--- src/rtl/clock_pkg.sv ---
// Shared types, limits and BCD increment helpers for the digital clock.
package clock_pkg;

  typedef logic [3:0] bcd_t;

  typedef struct packed {
    bcd_t tens;
    bcd_t units;
  } bcd_pair_t;

  localparam int   SEC_MAX             = 59;
  localparam int   MIN_TENS_MAX        = 5;
  localparam int   HR_TENS_MAX         = 2;
  localparam int   HR_UNITS_MAX_AT_TOP = 3;
  localparam bcd_t BCD_UNITS_MAX       = 4'd9;

  function automatic logic min_at_max(input bcd_pair_t m);
    return (m.tens == bcd_t'(MIN_TENS_MAX)) && (m.units == BCD_UNITS_MAX);
  endfunction

  // Minutes advance modulo 60; the caller decides whether 59->00 carries.
  function automatic bcd_pair_t min_next(input bcd_pair_t m);
    bcd_pair_t r;
    r = m;
    if (m.units == BCD_UNITS_MAX) begin
      r.units = '0;
      r.tens  = (m.tens == bcd_t'(MIN_TENS_MAX)) ? '0 : m.tens + 4'd1;
    end else begin
      r.units = m.units + 4'd1;
    end
    return r;
  endfunction

  function automatic bcd_pair_t hr_next(input bcd_pair_t h);
    bcd_pair_t r;
    r = h;
    if ((h.tens == bcd_t'(HR_TENS_MAX)) && (h.units == bcd_t'(HR_UNITS_MAX_AT_TOP))) begin
      r = '0;
    end else if (h.units == BCD_UNITS_MAX) begin
      r.units = '0;
      r.tens  = h.tens + 4'd1;
    end else begin
      r.units = h.units + 4'd1;
    end
    return r;
  endfunction

endpackage

--- src/rtl/tick_gen.sv ---
// Prescaler dividing clk down to a 1 Hz tick, plus the 50 % duty colon blink.
module tick_gen #(
  parameter int CLK_HZ = 100_000_000
) (
  input  logic clk,
  input  logic rst_n,
  input  logic en_i,
  input  logic clr_i,
  output logic wrap_o,
  output logic tick_o,
  output logic colon_o
);

  localparam int           W    = (CLK_HZ > 1) ? $clog2(CLK_HZ) : 1;
  localparam logic [W-1:0] TC   = W'(CLK_HZ - 1);
  localparam logic [W-1:0] HALF = W'(CLK_HZ / 2);

  logic [W-1:0] cnt_q, cnt_d;
  logic         tick_q, colon_q;

  // wrap_o is combinational so the time digits update on the same edge as tick_o.
  assign wrap_o = en_i && !clr_i && (cnt_q == TC);

  always_comb begin
    cnt_d = cnt_q;
    if (clr_i) begin
      cnt_d = '0;
    end else if (en_i) begin
      cnt_d = (cnt_q == TC) ? '0 : cnt_q + W'(1);
    end
  end

  always_ff @(posedge clk or negedge rst_n) begin
    if (!rst_n) begin
      cnt_q   <= '0;
      tick_q  <= 1'b0;
      colon_q <= 1'b1;
    end else begin
      cnt_q   <= cnt_d;
      tick_q  <= wrap_o;
      colon_q <= (cnt_d < HALF);
    end
  end

  assign tick_o  = tick_q;
  assign colon_o = colon_q;

endmodule

--- src/rtl/bcd_time_keeper.sv ---
// 24-hour BCD timekeeper: seconds/minutes/hours cascade plus button-driven time setting.
module bcd_time_keeper
  import clock_pkg::*;
#(
  parameter int CLK_HZ = 100_000_000
) (
  input  logic clk,
  input  logic rst_n,
  input  logic run,
  input  logic set_mode,
  input  logic inc_min,
  input  logic inc_hr,
  output bcd_t min,
  output bcd_t min2,
  output bcd_t hr1,
  output bcd_t hr2,
  output logic sec_tick,
  output logic colon
);

  logic      wrap;
  logic [5:0] sec_q, sec_d;
  bcd_pair_t mins_q, mins_d;
  bcd_pair_t hrs_q, hrs_d;

  tick_gen #(.CLK_HZ(CLK_HZ)) u_tick_gen (
    .clk    (clk),
    .rst_n  (rst_n),
    .en_i   (run && !set_mode),
    .clr_i  (set_mode),
    .wrap_o (wrap),
    .tick_o (sec_tick),
    .colon_o(colon)
  );

  // wrap is never true in set mode, so the tick and set branches are exclusive.
  always_comb begin
    sec_d  = sec_q;
    mins_d = mins_q;
    hrs_d  = hrs_q;
    if (wrap) begin
      if (sec_q == 6'(SEC_MAX)) begin
        sec_d  = '0;
        mins_d = min_next(mins_q);
        if (min_at_max(mins_q)) begin
          hrs_d = hr_next(hrs_q);
        end
      end else begin
        sec_d = sec_q + 6'd1;
      end
    end else if (set_mode) begin
      if (inc_min) begin
        sec_d  = '0;
        mins_d = min_next(mins_q);
      end
      if (inc_hr) begin
        hrs_d = hr_next(hrs_q);
      end
    end
  end

  always_ff @(posedge clk or negedge rst_n) begin
    if (!rst_n) begin
      sec_q  <= '0;
      mins_q <= '0;
      hrs_q  <= '0;
    end else begin
      sec_q  <= sec_d;
      mins_q <= mins_d;
      hrs_q  <= hrs_d;
    end
  end

  assign min  = mins_q.units;
  assign min2 = mins_q.tens;
  assign hr1  = hrs_q.units;
  assign hr2  = hrs_q.tens;

endmodule

--- config.mk ---
export PLATFORM = asap7
export DESIGN_NAME = bcd_time_keeper
export DESIGN_NICKNAME = d
export VERILOG_FILES = /design/src/rtl/clock_pkg.sv /design/src/rtl/tick_gen.sv /design/src/rtl/bcd_time_keeper.sv
export SDC_FILE = /design/constraint.sdc
export NUM_CORES = 1
export LEC_CHECK = 0
export BUFFER_PORTS_ARGS = -buffer_cell BUFx4_ASAP7_75t_R
export CORE_ASPECT_RATIO = 1.25
export CORE_UTILIZATION = 40
export CORNER = WC
export CTS_CLUSTER_DIAMETER = 50
export DETAILED_ROUTE_END_ITERATION = 8
export PLACE_DENSITY = 0.65
export SYNTH_ARGS = -nofsm -noshare
export SYNTH_HDL_FRONTEND = slang
export SYNTH_SLANG_ARGS = --single-unit
--- constraint.sdc ---
# times in ps, capacitances in fF
create_clock -name clk -period 580 [get_ports clk]
set_input_delay 29 -clock clk [delete_from_list [all_inputs] [get_ports clk]]
set_output_delay 29 -clock clk [all_outputs]
set_load 1 [all_outputs]
**Yosys cells after proc, flatten, opt, wreduce, memory -nomap -nowiden**

Index checks and enable logic that the tools add are counted.

- Flip-flop bits (word level): 51
- Bits of input ports: 6
- Output and inout bits: 18
- Logic and storage cells: 58

- Add/sub/neg operators: 6
- Order comparisons: 1
- Eq/ne operators: 9
- Mux-type cells: 22
- Reductions and logical operators: 12

Operator list:

| kind | count |
|---|---|
| $mux W27 | 3 |
| $mux W8 | 10 |
| $add A27 B1 Y27 const B | 1 |
| $eq A27 B27 Y1 const B | 1 |
| $lt A27 B26 Y1 const B | 1 |
| $mux W6 | 4 |
| $mux W4 | 5 |
| $add A4 B1 Y4 const B | 4 |
| $eq A4 B2 Y1 const B | 2 |
| $eq A4 B4 Y1 const B | 2 |
| $add A6 B1 Y6 const B | 1 |
| $eq A6 B6 Y1 const B | 1 |
| $reduce_bool A2 Y1 | 3 |
| $logic_and A1 B1 Y1 | 5 |
| $eq A4 B3 Y1 const B | 1 |
| $ne A2 B2 Y1 const B | 2 |
| $reduce_and A4 Y1 | 1 |
| $reduce_and A3 Y1 | 1 |
| $reduce_and A2 Y1 | 1 |
| $logic_not A1 Y1 | 1 |

**Longest topological paths before layout**

Gate-level depths: netlist of the first run.

- Word-level depth: 6
- Depth in mapped cells: 11
- Depth with buffers taken out: 8

**Modules after synthesis**

From an unflattened synthesis of the first run, not the netlist that was laid out.

- Cell total of the unflattened synthesis: 288
- Area, all modules: 42.924 um^2

By module, submodules not included:

| module | times used | cells an instance | area an instance (um^2) | sequential area each (um^2) |
|---|---|---|---|---|
| tick_gen | 1 | 159 | 24.261 | 10.993 |
| bcd_time_keeper | 1 | 129 | 18.662 | 8.340 |

**Least setup slack after synthesis of the first run**

OpenSTA, ideal clock, no wires.

- Path type: register to register
- From: register u_tick_gen.cnt_q[0]
- To: register mins_q (netlist bit min2[2])
- Library setup time: 10.9 ps
- Arrival: 655.1 ps
- Data required time: 569.1 ps
- Slack: -86.1 ps
- Cell stages (with the launch flop): 12
- Buffers on the path: 3
- Period minus slack after synthesis: 666.1 ps
- Cell sequence: DFFASRHQNx1 OR4x1 OR5x1 BUFx3 OR4x2 OA21x2 AO21x1 BUFx6f OR4x1 AO21x1 AO32x1 BUFx3

- Word-level cells in the longest chain between the ends: 4
- Elaborated cells between the ends (all ways): 7
- Those cells by class: eq/ne: 2; mux: 1; reduce/logical: 4

RTL lines:

| element | RTL line | source |
|---|---|---|
| start: declaration | tick_gen.sv:18 | `logic [W-1:0] cnt_q, cnt_d;` |
| start signal: assignment | tick_gen.sv:39 | `cnt_q <= cnt_d;` |
| $eq A27 B27 Y1 (*) | tick_gen.sv:22 | `assign wrap_o = en_i && !clr_i && (cnt_q == TC);` |
| $logic_and A1 B1 Y1 (*) | tick_gen.sv:22 |  |
| $ne A2 B2 Y1 (no source line) or $reduce_bool A2 Y1 (tied branches) | n/a |  |
| $reduce_and A3 Y1 (no source line) | n/a |  |
| end signal: assignment | bcd_time_keeper.sv:69 | `mins_q <= mins_d;` |
| end: declaration | bcd_time_keeper.sv:23 | `bcd_pair_t mins_q, mins_d;` |

Every way passes the cells marked *; elsewhere a longest branch is shown, timed or not.
A chain may end at the register's enable or synchronous reset.

**Worst setup path after layout of the first run**

- From: register u_tick_gen.cnt_q[2]
- To: register u_tick_gen.colon_q, in the netlist u_tick_gen.colon_o

- Word-level cells in the longest chain between the ends: 5
- Elaborated cells between the ends (all ways): 6
- Those cells by class: add/sub: 1; order compare: 1; eq/ne: 1; mux: 3

RTL lines:

| element | RTL line | source |
|---|---|---|
| $add A27 B1 Y27 or $eq A27 B27 Y1 (tied branches) | tick_gen.sv:29 | `cnt_d = (cnt_q == TC) ? '0 : cnt_q + W'(1);` |
| $mux W27 | tick_gen.sv:29 |  |
| $mux W27 (*) | tick_gen.sv:28 | `end else if (en_i) begin` |
| $mux W27 (*) | tick_gen.sv:26 | `if (clr_i) begin` |
| $lt A27 B26 Y1 (*) | tick_gen.sv:41 | `colon_q <= (cnt_d < HALF);` |
| end signal: assignment | tick_gen.sv:41 |  |
| end: declaration | tick_gen.sv:19 | `logic tick_q, colon_q;` |

Marks and branches as above.

==> impl_metrics.ini, run 1 <==
[cts]
htree_levels = 2
cts_tree = done
clock-root-buffer = BUFx4
cts_max_path_buffers = 2
cts.sinks = 51
numCtsBuffers = 5
insertion_delay_ps = 85
path_clk_slew_ps = 45

[synthesis]
netlist_area_um2 = 41.5
synth_cells = 286
ys_warn_count = 1
synth_seq_cells = 51
synth.distinct_cells = 29
synth-seq-area-share_pct = 46.6
syn_area_per_cell_um2 = 0.145

[floorplan]
start_util_pct = 41.3
rows = 41
die_h_um = 13.4
core_um2 = 100
die_w_um = 11.1
io_pins = 24
fp.dieArea_um2 = 149

[worst_setup_path]
critPathLaunch = u_tick_gen.cnt_q[2]$_DFFE_PN0P_
cp.required_ps = 661
worst_ep_arrival_time_ps = 681
worst_setup_path_end_kind = flip-flop
worst-r2r-setup-slack_ps = -20
startpoint_type = flip-flop
r2r_start = u_tick_gen.cnt_q[2]$_DFFE_PN0P_
worstSetupPathType = reg -> reg
reg2reg_depth = 9
cp-endpoint = u_tick_gen.colon_o$_DFF_PN1_
crit_fanout = 17
timing.rr.end = u_tick_gen.colon_o$_DFF_PN1_

[timing]
worst_slew_margin_rel_pct = 50.6
fin_ws_ps = -20.1
tns_ps = -131
rsz0062_at_grt = true
finalSetupViolCount = 12
hold_viol_final = 0
slew_viol_final = 0
fin_crit_sh_pct = 103
fmax_ghz = 1.67
fin_hold_ws_ps = 11.8
tightest_slew_ps = 158
finalCriticalPeriod_ps = 600
fin_skew_ps = 6.53

[power_and_ir_drop]
power.density_nw_per_um2 = 3950
p_leak_nw = 577
power_mw = 0.212
peakVddDrop_uv = 1760

[detailed_routing]
final_antenna_net_count = 0
vias = 2965
wl_m4_um = 45
routed_wl_um = 762
drc_errors = 0
route.m3.wl_um = 422
vias_per_cell = 5.88
wl_m2_um = 280
post_drt_wl_per_cell_um = 1.51
drtIter0Drc = 55
firstDrtPassIters = 4
top_layer = M5

[layout]
fill_cells = 540
final_cell_area_um2 = 53.7
diodes = 0
area.sequential_um2 = 19.3
layout-drive-gt1-share_pct = 38.9
layout.cells.non_filler = 504
nets = 427
area_growth_pct = 29.5
final_core_util_pct = 53.5
multi_input_area_um2 = 19.5

[global_routing]
grt_max_degree = 44
grt_pass1_vias = 2868
grt_first_pass_wirelength_mm = 1.29
globalRouteTotalUtil_pct = 6.59
grt-ovfl-total = 0

[status]
violations = negative setup slack
status = finished with violations

[placement]
dpl_cell_area_um2 = 51.4
pre_cts_ws_ps = -27.4
dp_cells = 481
port_buffers = 23
place_congestion = 0.540
dp_hpwl_um = 564

[min_path]
min_path_cells = 4
hp-class = in -> reg

[job]
maxCapViolCount = 0
==> metal layers <==
layer,vias to the layer above,global-route usage [%]
M1,1173,-
M2,1664,13.5
M3,115,14.9
M4,13,1.77
M5,0,1.70
M6,0,0
M7,-,0
==> what timing repair did <==
action                     CTS  global route
resized for setup            9             1
hold endpoints to repair    54             0
hold buffers                 5             0
setup buffers                3             7
pin swaps                   16             7
setup endpoints to repair   13            17
==> kinds of logic after synthesis <==
group                  share of synthesized area, %
buffers and inverters                          6.50
AND/OR/NAND/NOR                                29.1
other                                         0.105
XOR/XNOR                                       9.70
AO/OA/AOI/OAI                                  7.95
flip-flops                                     46.6
==> power breakdown <==
part / leakage [nW] / internal (mW) / switching, mW
registers: 103 / 0.0743 / 0.0120
logic: 458 / 0.0444 / 0.0352
clock network: 15.3 / 0.0194 / 0.0263
==> sequential cells by signal, indices dropped and copies added, names as in the netlist <==
register,flops
min2,4
sec_q,6
hr2,4
u_tick_gen.tick_o,1
hr1,4
u_tick_gen.colon_o,1
u_tick_gen.cnt_q,27
min,4
==> synthesized netlist by cell type, drive strengths merged <==
cell / instances / area, um2
AND2: 17 / 1.49
AND3: 14 / 1.22
AND4: 4 / 0.408
AND5: 2 / 0.233
AO21: 11 / 0.962
AO32: 2 / 0.233
AOI21: 3 / 0.350
BUF: 12 / 0.977
DFFASRHQN: 51 / 19.3
INV: 39 / 1.72
NAND2: 18 / 1.57
NAND3: 3 / 0.481
NOR2: 7 / 0.612
NOR3: 3 / 0.481
OA21: 8 / 0.816
OA211: 1 / 0.117
OAI21: 7 / 0.816
OR2: 12 / 1.05
OR3: 20 / 1.75
OR4: 19 / 1.95
OR5: 7 / 0.816
TIEHI: 1 / 0.0437
XNOR2: 16 / 2.58
XOR2: 9 / 1.44
==> worst min path at each step <==
stage,start,end
floorplan,rst_n,u_tick_gen.colon_o$_DFF_PN1_
global placement,set_mode,u_tick_gen.cnt_q[11]$_DFF_PN0_
detailed placement,set_mode,u_tick_gen.cnt_q[12]$_DFF_PN0_
CTS,set_mode,u_tick_gen.cnt_q[10]$_DFF_PN0_
global route,set_mode,u_tick_gen.cnt_q[10]$_DFF_PN0_
finish,set_mode,u_tick_gen.cnt_q[10]$_DFF_PN0_
==> critical path, cell delays in order, from the launching register on <==
cell,delay (ps)
DFFASRHQNx1,101
OR4x1,66
OR5x1,89
BUFx6f,45
OR3x1,53
OA21x2,43
OR4x1,58
OR4x1,58
AO21x1,33
AO32x1,44
==> cell usage in the layout (no fill, tap or decap) <==
cell | Yosys | final
AND2x2 | 17 | 16
AND2x4 | 0 | 1
AND3x1 | 14 | 14
AND4x1 | 4 | 4
AND5x1 | 2 | 2
AO21x1 | 11 | 10
AO21x2 | 0 | 1
AO32x1 | 2 | 2
AOI21x1 | 3 | 3
BUFx10 | 0 | 1
BUFx2 | 9 | 60
BUFx3 | 2 | 2
BUFx4 | 0 | 28
BUFx6f | 1 | 5
DFFASRHQNx1 | 51 | 51
INVx1 | 38 | 38
INVx2 | 1 | 1
INVx3 | 0 | 1
INVx5 | 0 | 1
NAND2x1 | 18 | 18
NAND3x1 | 3 | 3
NOR2x1 | 7 | 6
NOR2x2 | 0 | 1
NOR3x1 | 3 | 3
OA211x2 | 1 | 1
OA21x2 | 8 | 8
OAI21x1 | 7 | 7
OR2x2 | 12 | 12
OR3x1 | 20 | 20
OR4x1 | 18 | 18
OR4x2 | 1 | 1
OR5x1 | 7 | 7
TIEHIx1 | 1 | 51
XNOR2x1 | 1 | 1
XNOR2x2 | 15 | 15
XOR2x2 | 9 | 9
==> area by class of cell <==
| type | instances | area share (%) |
|---|---|---|
| Multi-Input combinational cell | 183 | 36.3 |
| Sequential cell | 51 | 36.0 |
| Timing Repair Buffer | 90 | 14.2 |
| Tap cell | 82 | 4.45 |
| Tie cell | 51 | 4.15 |
| Inverter | 39 | 3.20 |
| Clock buffer | 6 | 1.33 |
| Clock inverter | 2 | 0.326 |
Power figures use the tool's default switching activity.
==> run 2: changes to the inputs <==
==> constraint.sdc (replaced) <==
# times in ps, capacitances in fF
create_clock -name clk -period 580 [get_ports clk]
set_input_delay 0 -clock clk [delete_from_list [all_inputs] [get_ports clk]]
set_output_delay 0 -clock clk [all_outputs]
set_load 1 [all_outputs]
==> impl_metrics.ini, run 2 (synthesis results as in run 1) <==
[cts]
path_clk_slew_ps = 43
htree_levels = 2
cts_tree = done
numCtsBuffers = 5
clock-root-buffer = BUFx4
cts.sinks = 51
cts_max_path_buffers = 2
insertion_delay_ps = 85

[floorplan]
die_w_um = 11.1
io_pins = 24
start_util_pct = 41.3
die_h_um = 13.4
core_um2 = 100
rows = 41
fp.dieArea_um2 = 149

[layout]
top_register = u_tick_gen.cnt_q
layout-drive-gt1-share_pct = 39.4
area_growth_pct = 30.8
largest_reg_flops = 27
final_cell_mix = BUFx2 (63), DFFASRHQNx1 (51), TIEHIx1 (51)
layout.cells.non_filler = 508
diodes = 0
reg_top3 = u_tick_gen.cnt_q x27, sec_q x6
final_common_cell = BUFx2
fill_cells = 539
nets = 431

[global_routing]
globalRouteTotalUtil_pct = 6.47
grt_first_pass_wirelength_mm = 1.25
grt-ovfl-total = 0
grt_pass1_vias = 2778
grt_max_degree = 52

[detailed_routing]
firstDrtPassIters = 2
vias_per_cell = 5.73
final_antenna_net_count = 0
post_drt_wl_per_cell_um = 1.47
routed_wl_um = 746
vias = 2911
drc_errors = 0
drtIter0Drc = 46

[timing]
hold_viol_final = 0
tightest_slew_ps = 102
fin_skew_ps = 5.49
finalCriticalPeriod_ps = 593
worst_slew_margin_rel_pct = 68.2
fmax_ghz = 1.69
fin_hold_ws_ps = 15.8
rsz0062_at_grt = true
fin_crit_sh_pct = 102
finalSetupViolCount = 7
slew_viol_final = 0
fin_ws_ps = -13.1

[status]
status = finished with violations
violations = negative setup slack

[power_and_ir_drop]
p_leak_nw = 588
power.density_nw_per_um2 = 3950
power_mw = 0.214
peakVddDrop_uv = 2250

[worst_setup_path]
worst_setup_path_end_kind = flip-flop
crit_fanout = 5
worstSetupPathType = reg -> reg
cp.required_ps = 639
startpoint_type = flip-flop
worst_ep_arrival_time_ps = 652

[placement]
dp_cells = 479
port_buffers = 23
dp_hpwl_um = 560
place_congestion = 0.535

[job]
maxCapViolCount = 0

[min_path]
hp-class = in -> reg
## run 2: final cells by class
cell class	instances	area [um2]	share of cell area, %
clock buffer	7	0.860	1.59
sequential	51	19.3	35.7
clock inverter	1	0.0875	0.161
multi-input combinational	183	19.5	36.0
tap	82	2.39	4.41
tie	51	2.23	4.11
inverter	39	1.72	3.17
timing repair buffer	94	8.08	14.9
## run 2: stage by stage
step	cell area [um2]	worst slack, ps	util [%]	TNS, ps
floorplan	43.7	-83.5	-	-643
global placement	51.3	-19.8	51.1	-88.7
detailed placement	51.3	-25.9	51.1	-142
CTS	53.6	-20.0	53.4	-155
global route	54.2	-25.0	54.0	-202
finish	54.2	-13.1	54.0	-50.3
## run 2: final timing paths
check | startpoint | end | slack [ps] | depth (start not counted)
max | u_tick_gen.cnt_q[0]$_DFFE_PN0P_ | sec_q[5]$_DFFE_PN0P_ | -13 | 9
min | inc_hr | hr1[0]$_DFFE_PN0P_ | 16 | 5
max reg2reg | u_tick_gen.cnt_q[0]$_DFFE_PN0P_ | sec_q[5]$_DFFE_PN0P_ | -13 | 9
min reg2reg | min[3]$_DFFE_PN0P_ | min[3]$_DFFE_PN0P_ | 86 | 1
max in group asynchronous | rst_n | u_tick_gen.colon_o$_DFF_PN1_ | 490 | 5
min in group asynchronous | rst_n | min[2]$_DFFE_PN0P_ | 21 | 5
## run 2: report_power, final
group          total, mW  internal, mW  switching [mW]
Clock             0.0478        0.0220          0.0258
Sequential        0.0863        0.0743          0.0119
Combinational     0.0800        0.0447          0.0348
Total              0.214         0.141          0.0725
## run 2: repair_timing
action,in CTS,in global routing
pin swaps,11,15
setup buffers,7,5
hold buffers,9,0
endpoints found under the hold margin,57,0
gates cloned,0,0
setup endpoints to repair,14,17
## run 2: metal layers
layer  track usage (%)  share of wire (%)  wire, um  up-vias
M7                   0                  0         0        -
M6                   0                  0         0        0
M5                1.84                1.9        14        0
M4                1.52                5.4        40       13
M3                14.3                 54       406       98
M2                13.7                 38       284     1619
M1                   -                  -         -     1181
## run 2: worst max-delay path, cell delays in order (launching register included)
cell and delay (ps):
DFFASRHQNx1 103, OR4x1 66, OR5x1 82, OR4x2 80, OA21x2 37, BUFx6f 28
OR5x1 84, NOR2x1 24, XNOR2x2 35, AND2x2 28
==> run 3: changes to the inputs <==
Settings changed: TNS_END_PERCENT set to 5.
==> impl_metrics.ini, run 3 (synthesis results as in run 1) <==
[layout]
layout.cells.non_filler = 501
top_register = u_tick_gen.cnt_q
largest_reg_flops = 27
layout-drive-gt1-share_pct = 38.2
reg_top3 = u_tick_gen.cnt_q x27, sec_q x6
area.sequential_um2 = 19.3
final_common_cell = BUFx2
area_growth_pct = 28.5
fill_cells = 551
final_cell_area_um2 = 53.3
diodes = 0
nets = 424
final_cell_mix = BUFx2 (57), DFFASRHQNx1 (51), TIEHIx1 (51)
multi_input_area_um2 = 19.4

[global_routing]
grt_pass1_vias = 2924
globalRouteTotalUtil_pct = 6.62
grt-ovfl-total = 0
grt_first_pass_wirelength_mm = 1.29
grt_max_degree = 51

[timing]
fin_crit_sh_pct = 102
hold_viol_final = 0
finalSetupViolCount = 4
fmax_ghz = 1.70
fin_ws_ps = -8.87
tightest_slew_ps = 98.6
fin_skew_ps = 6.71
finalCriticalPeriod_ps = 589
worst_slew_margin_rel_pct = 69.2
rsz0062_at_grt = true
slew_viol_final = 0

[power_and_ir_drop]
p_leak_nw = 565
power.density_nw_per_um2 = 3960
peakVddDrop_uv = 1830

[detailed_routing]
drc_errors = 0
vias_per_cell = 5.89
post_drt_wl_per_cell_um = 1.50
firstDrtPassIters = 3
vias = 2951
routed_wl_um = 753
drtIter0Drc = 95
final_antenna_net_count = 0

[placement]
dp_cells = 478
port_buffers = 23
dpl_cell_area_um2 = 51.1
place_congestion = 0.518
pre_cts_ws_ps = -21.4
dp_hpwl_um = 566

[job]
maxCapViolCount = 0

[cts]
clock-root-buffer = BUFx4
insertion_delay_ps = 86
cts_tree = done
cts_max_path_buffers = 2
path_clk_slew_ps = 46
cts.sinks = 51
htree_levels = 2
numCtsBuffers = 5

[worst_setup_path]
crit_fanout = 4
startpoint_type = flip-flop
crit_chain = OR4x1, OR5x1, OR4x2, OA21x2, BUFx3, OR5x1, NOR2x1, XNOR2x2, AND2x2
slowest_stage = DFFASRHQNx1
crit_family = simple AND/OR/NAND/NOR gates
worst-r2r-setup-slack_ps = -9
max_stage_delay_ps = 103
worstSetupPathType = reg -> reg
critPathBufInv = 1
worst_setup_path_end_kind = flip-flop
crit_top_cell = OR5x1
cp.required_ps = 639
worst_ep_arrival_time_ps = 648

[floorplan]
die_w_um = 11.1
start_util_pct = 41.3
rows = 41
fp.dieArea_um2 = 149
die_h_um = 13.4
core_um2 = 100
io_pins = 24

[status]
violations = negative setup slack
status = finished with violations

[min_path]
hp-class = in -> reg
## run 3: final timing paths
path	end	cells after the start	startpoint
setup / recovery	sec_q[5]$_DFFE_PN0P_	9	u_tick_gen.cnt_q[2]$_DFFE_PN0P_
hold / removal	hr1[0]$_DFFE_PN0P_	5	inc_hr
setup reg to reg	sec_q[5]$_DFFE_PN0P_	9	u_tick_gen.cnt_q[2]$_DFFE_PN0P_
hold reg to reg	min[3]$_DFFE_PN0P_	1	min[3]$_DFFE_PN0P_
max in group asynchronous	u_tick_gen.cnt_q[7]$_DFF_PN0_	6	rst_n
min in group asynchronous	u_tick_gen.colon_o$_DFF_PN1_	6	rst_n
## run 3: through the flow
stage	utilization (%)	power [mW]	setup TNS, ps	hold WS (ps)
6_report	53.1	0.211	-22.0	9.39
5_1_grt	53.1	0.221	-125	7.08
4_1_cts	53.0	0.213	-108	9.01
3_5_place_dp	50.9	0.166	-99.6	42.6
3_3_place_gp	50.9	0.165	-60.2	42.1
2_1_floorplan	-	0.136	-652	-42.8
## run 3: area by class of cell
| cell class | instances | area share, % |
|---|---|---|
| flip-flops and latches | 51 | 36.3 |
| clock buffers | 6 | 1.34 |
| inverters | 39 | 3.23 |
| well taps | 82 | 4.49 |
| repair buffers | 87 | 13.7 |
| clock inverters | 2 | 0.328 |
| tie cells | 51 | 4.19 |
| multi-input cells | 183 | 36.4 |
## run 3: power breakdown
part	internal (mW)	leakage [nW]	switching (mW)	total [mW]
Combinational	0.0438	446	0.0343	0.0786
Clock	0.0193	15.3	0.0271	0.0464
Sequential	0.0743	103	0.0118	0.0862
Total	0.137	565	0.0732	0.211
## run 3: per-layer routing
layer | up-vias | routed length, um | global-route usage [%]
M7 | - | 0 | 0
M6 | 0 | 0 | 0
M5 | 0 | 16 | 1.76
M4 | 14 | 54 | 1.47
M3 | 159 | 406 | 14.9
M2 | 1612 | 276 | 13.9
M1 | 1166 | - | -
## run 3: worst register-to-register path, delay by kind of cell, from the launching register on
family                 cells  stage delay (ps)
buffers and inverters      1               31
XOR/XNOR                   1               37
flip-flops                 1              103
AND/OR/NAND/NOR            6              355
AO/OA/AOI/OAI              1               35
## run 3: repair_timing
action / 4_1_cts / 5_1_grt
hold buffers: 12 / 0
endpoints found under the hold margin: 61 / 0
setup buffers: 3 / 0
endpoints found under the setup margin: 8 / 17
pin swaps: 11 / 5
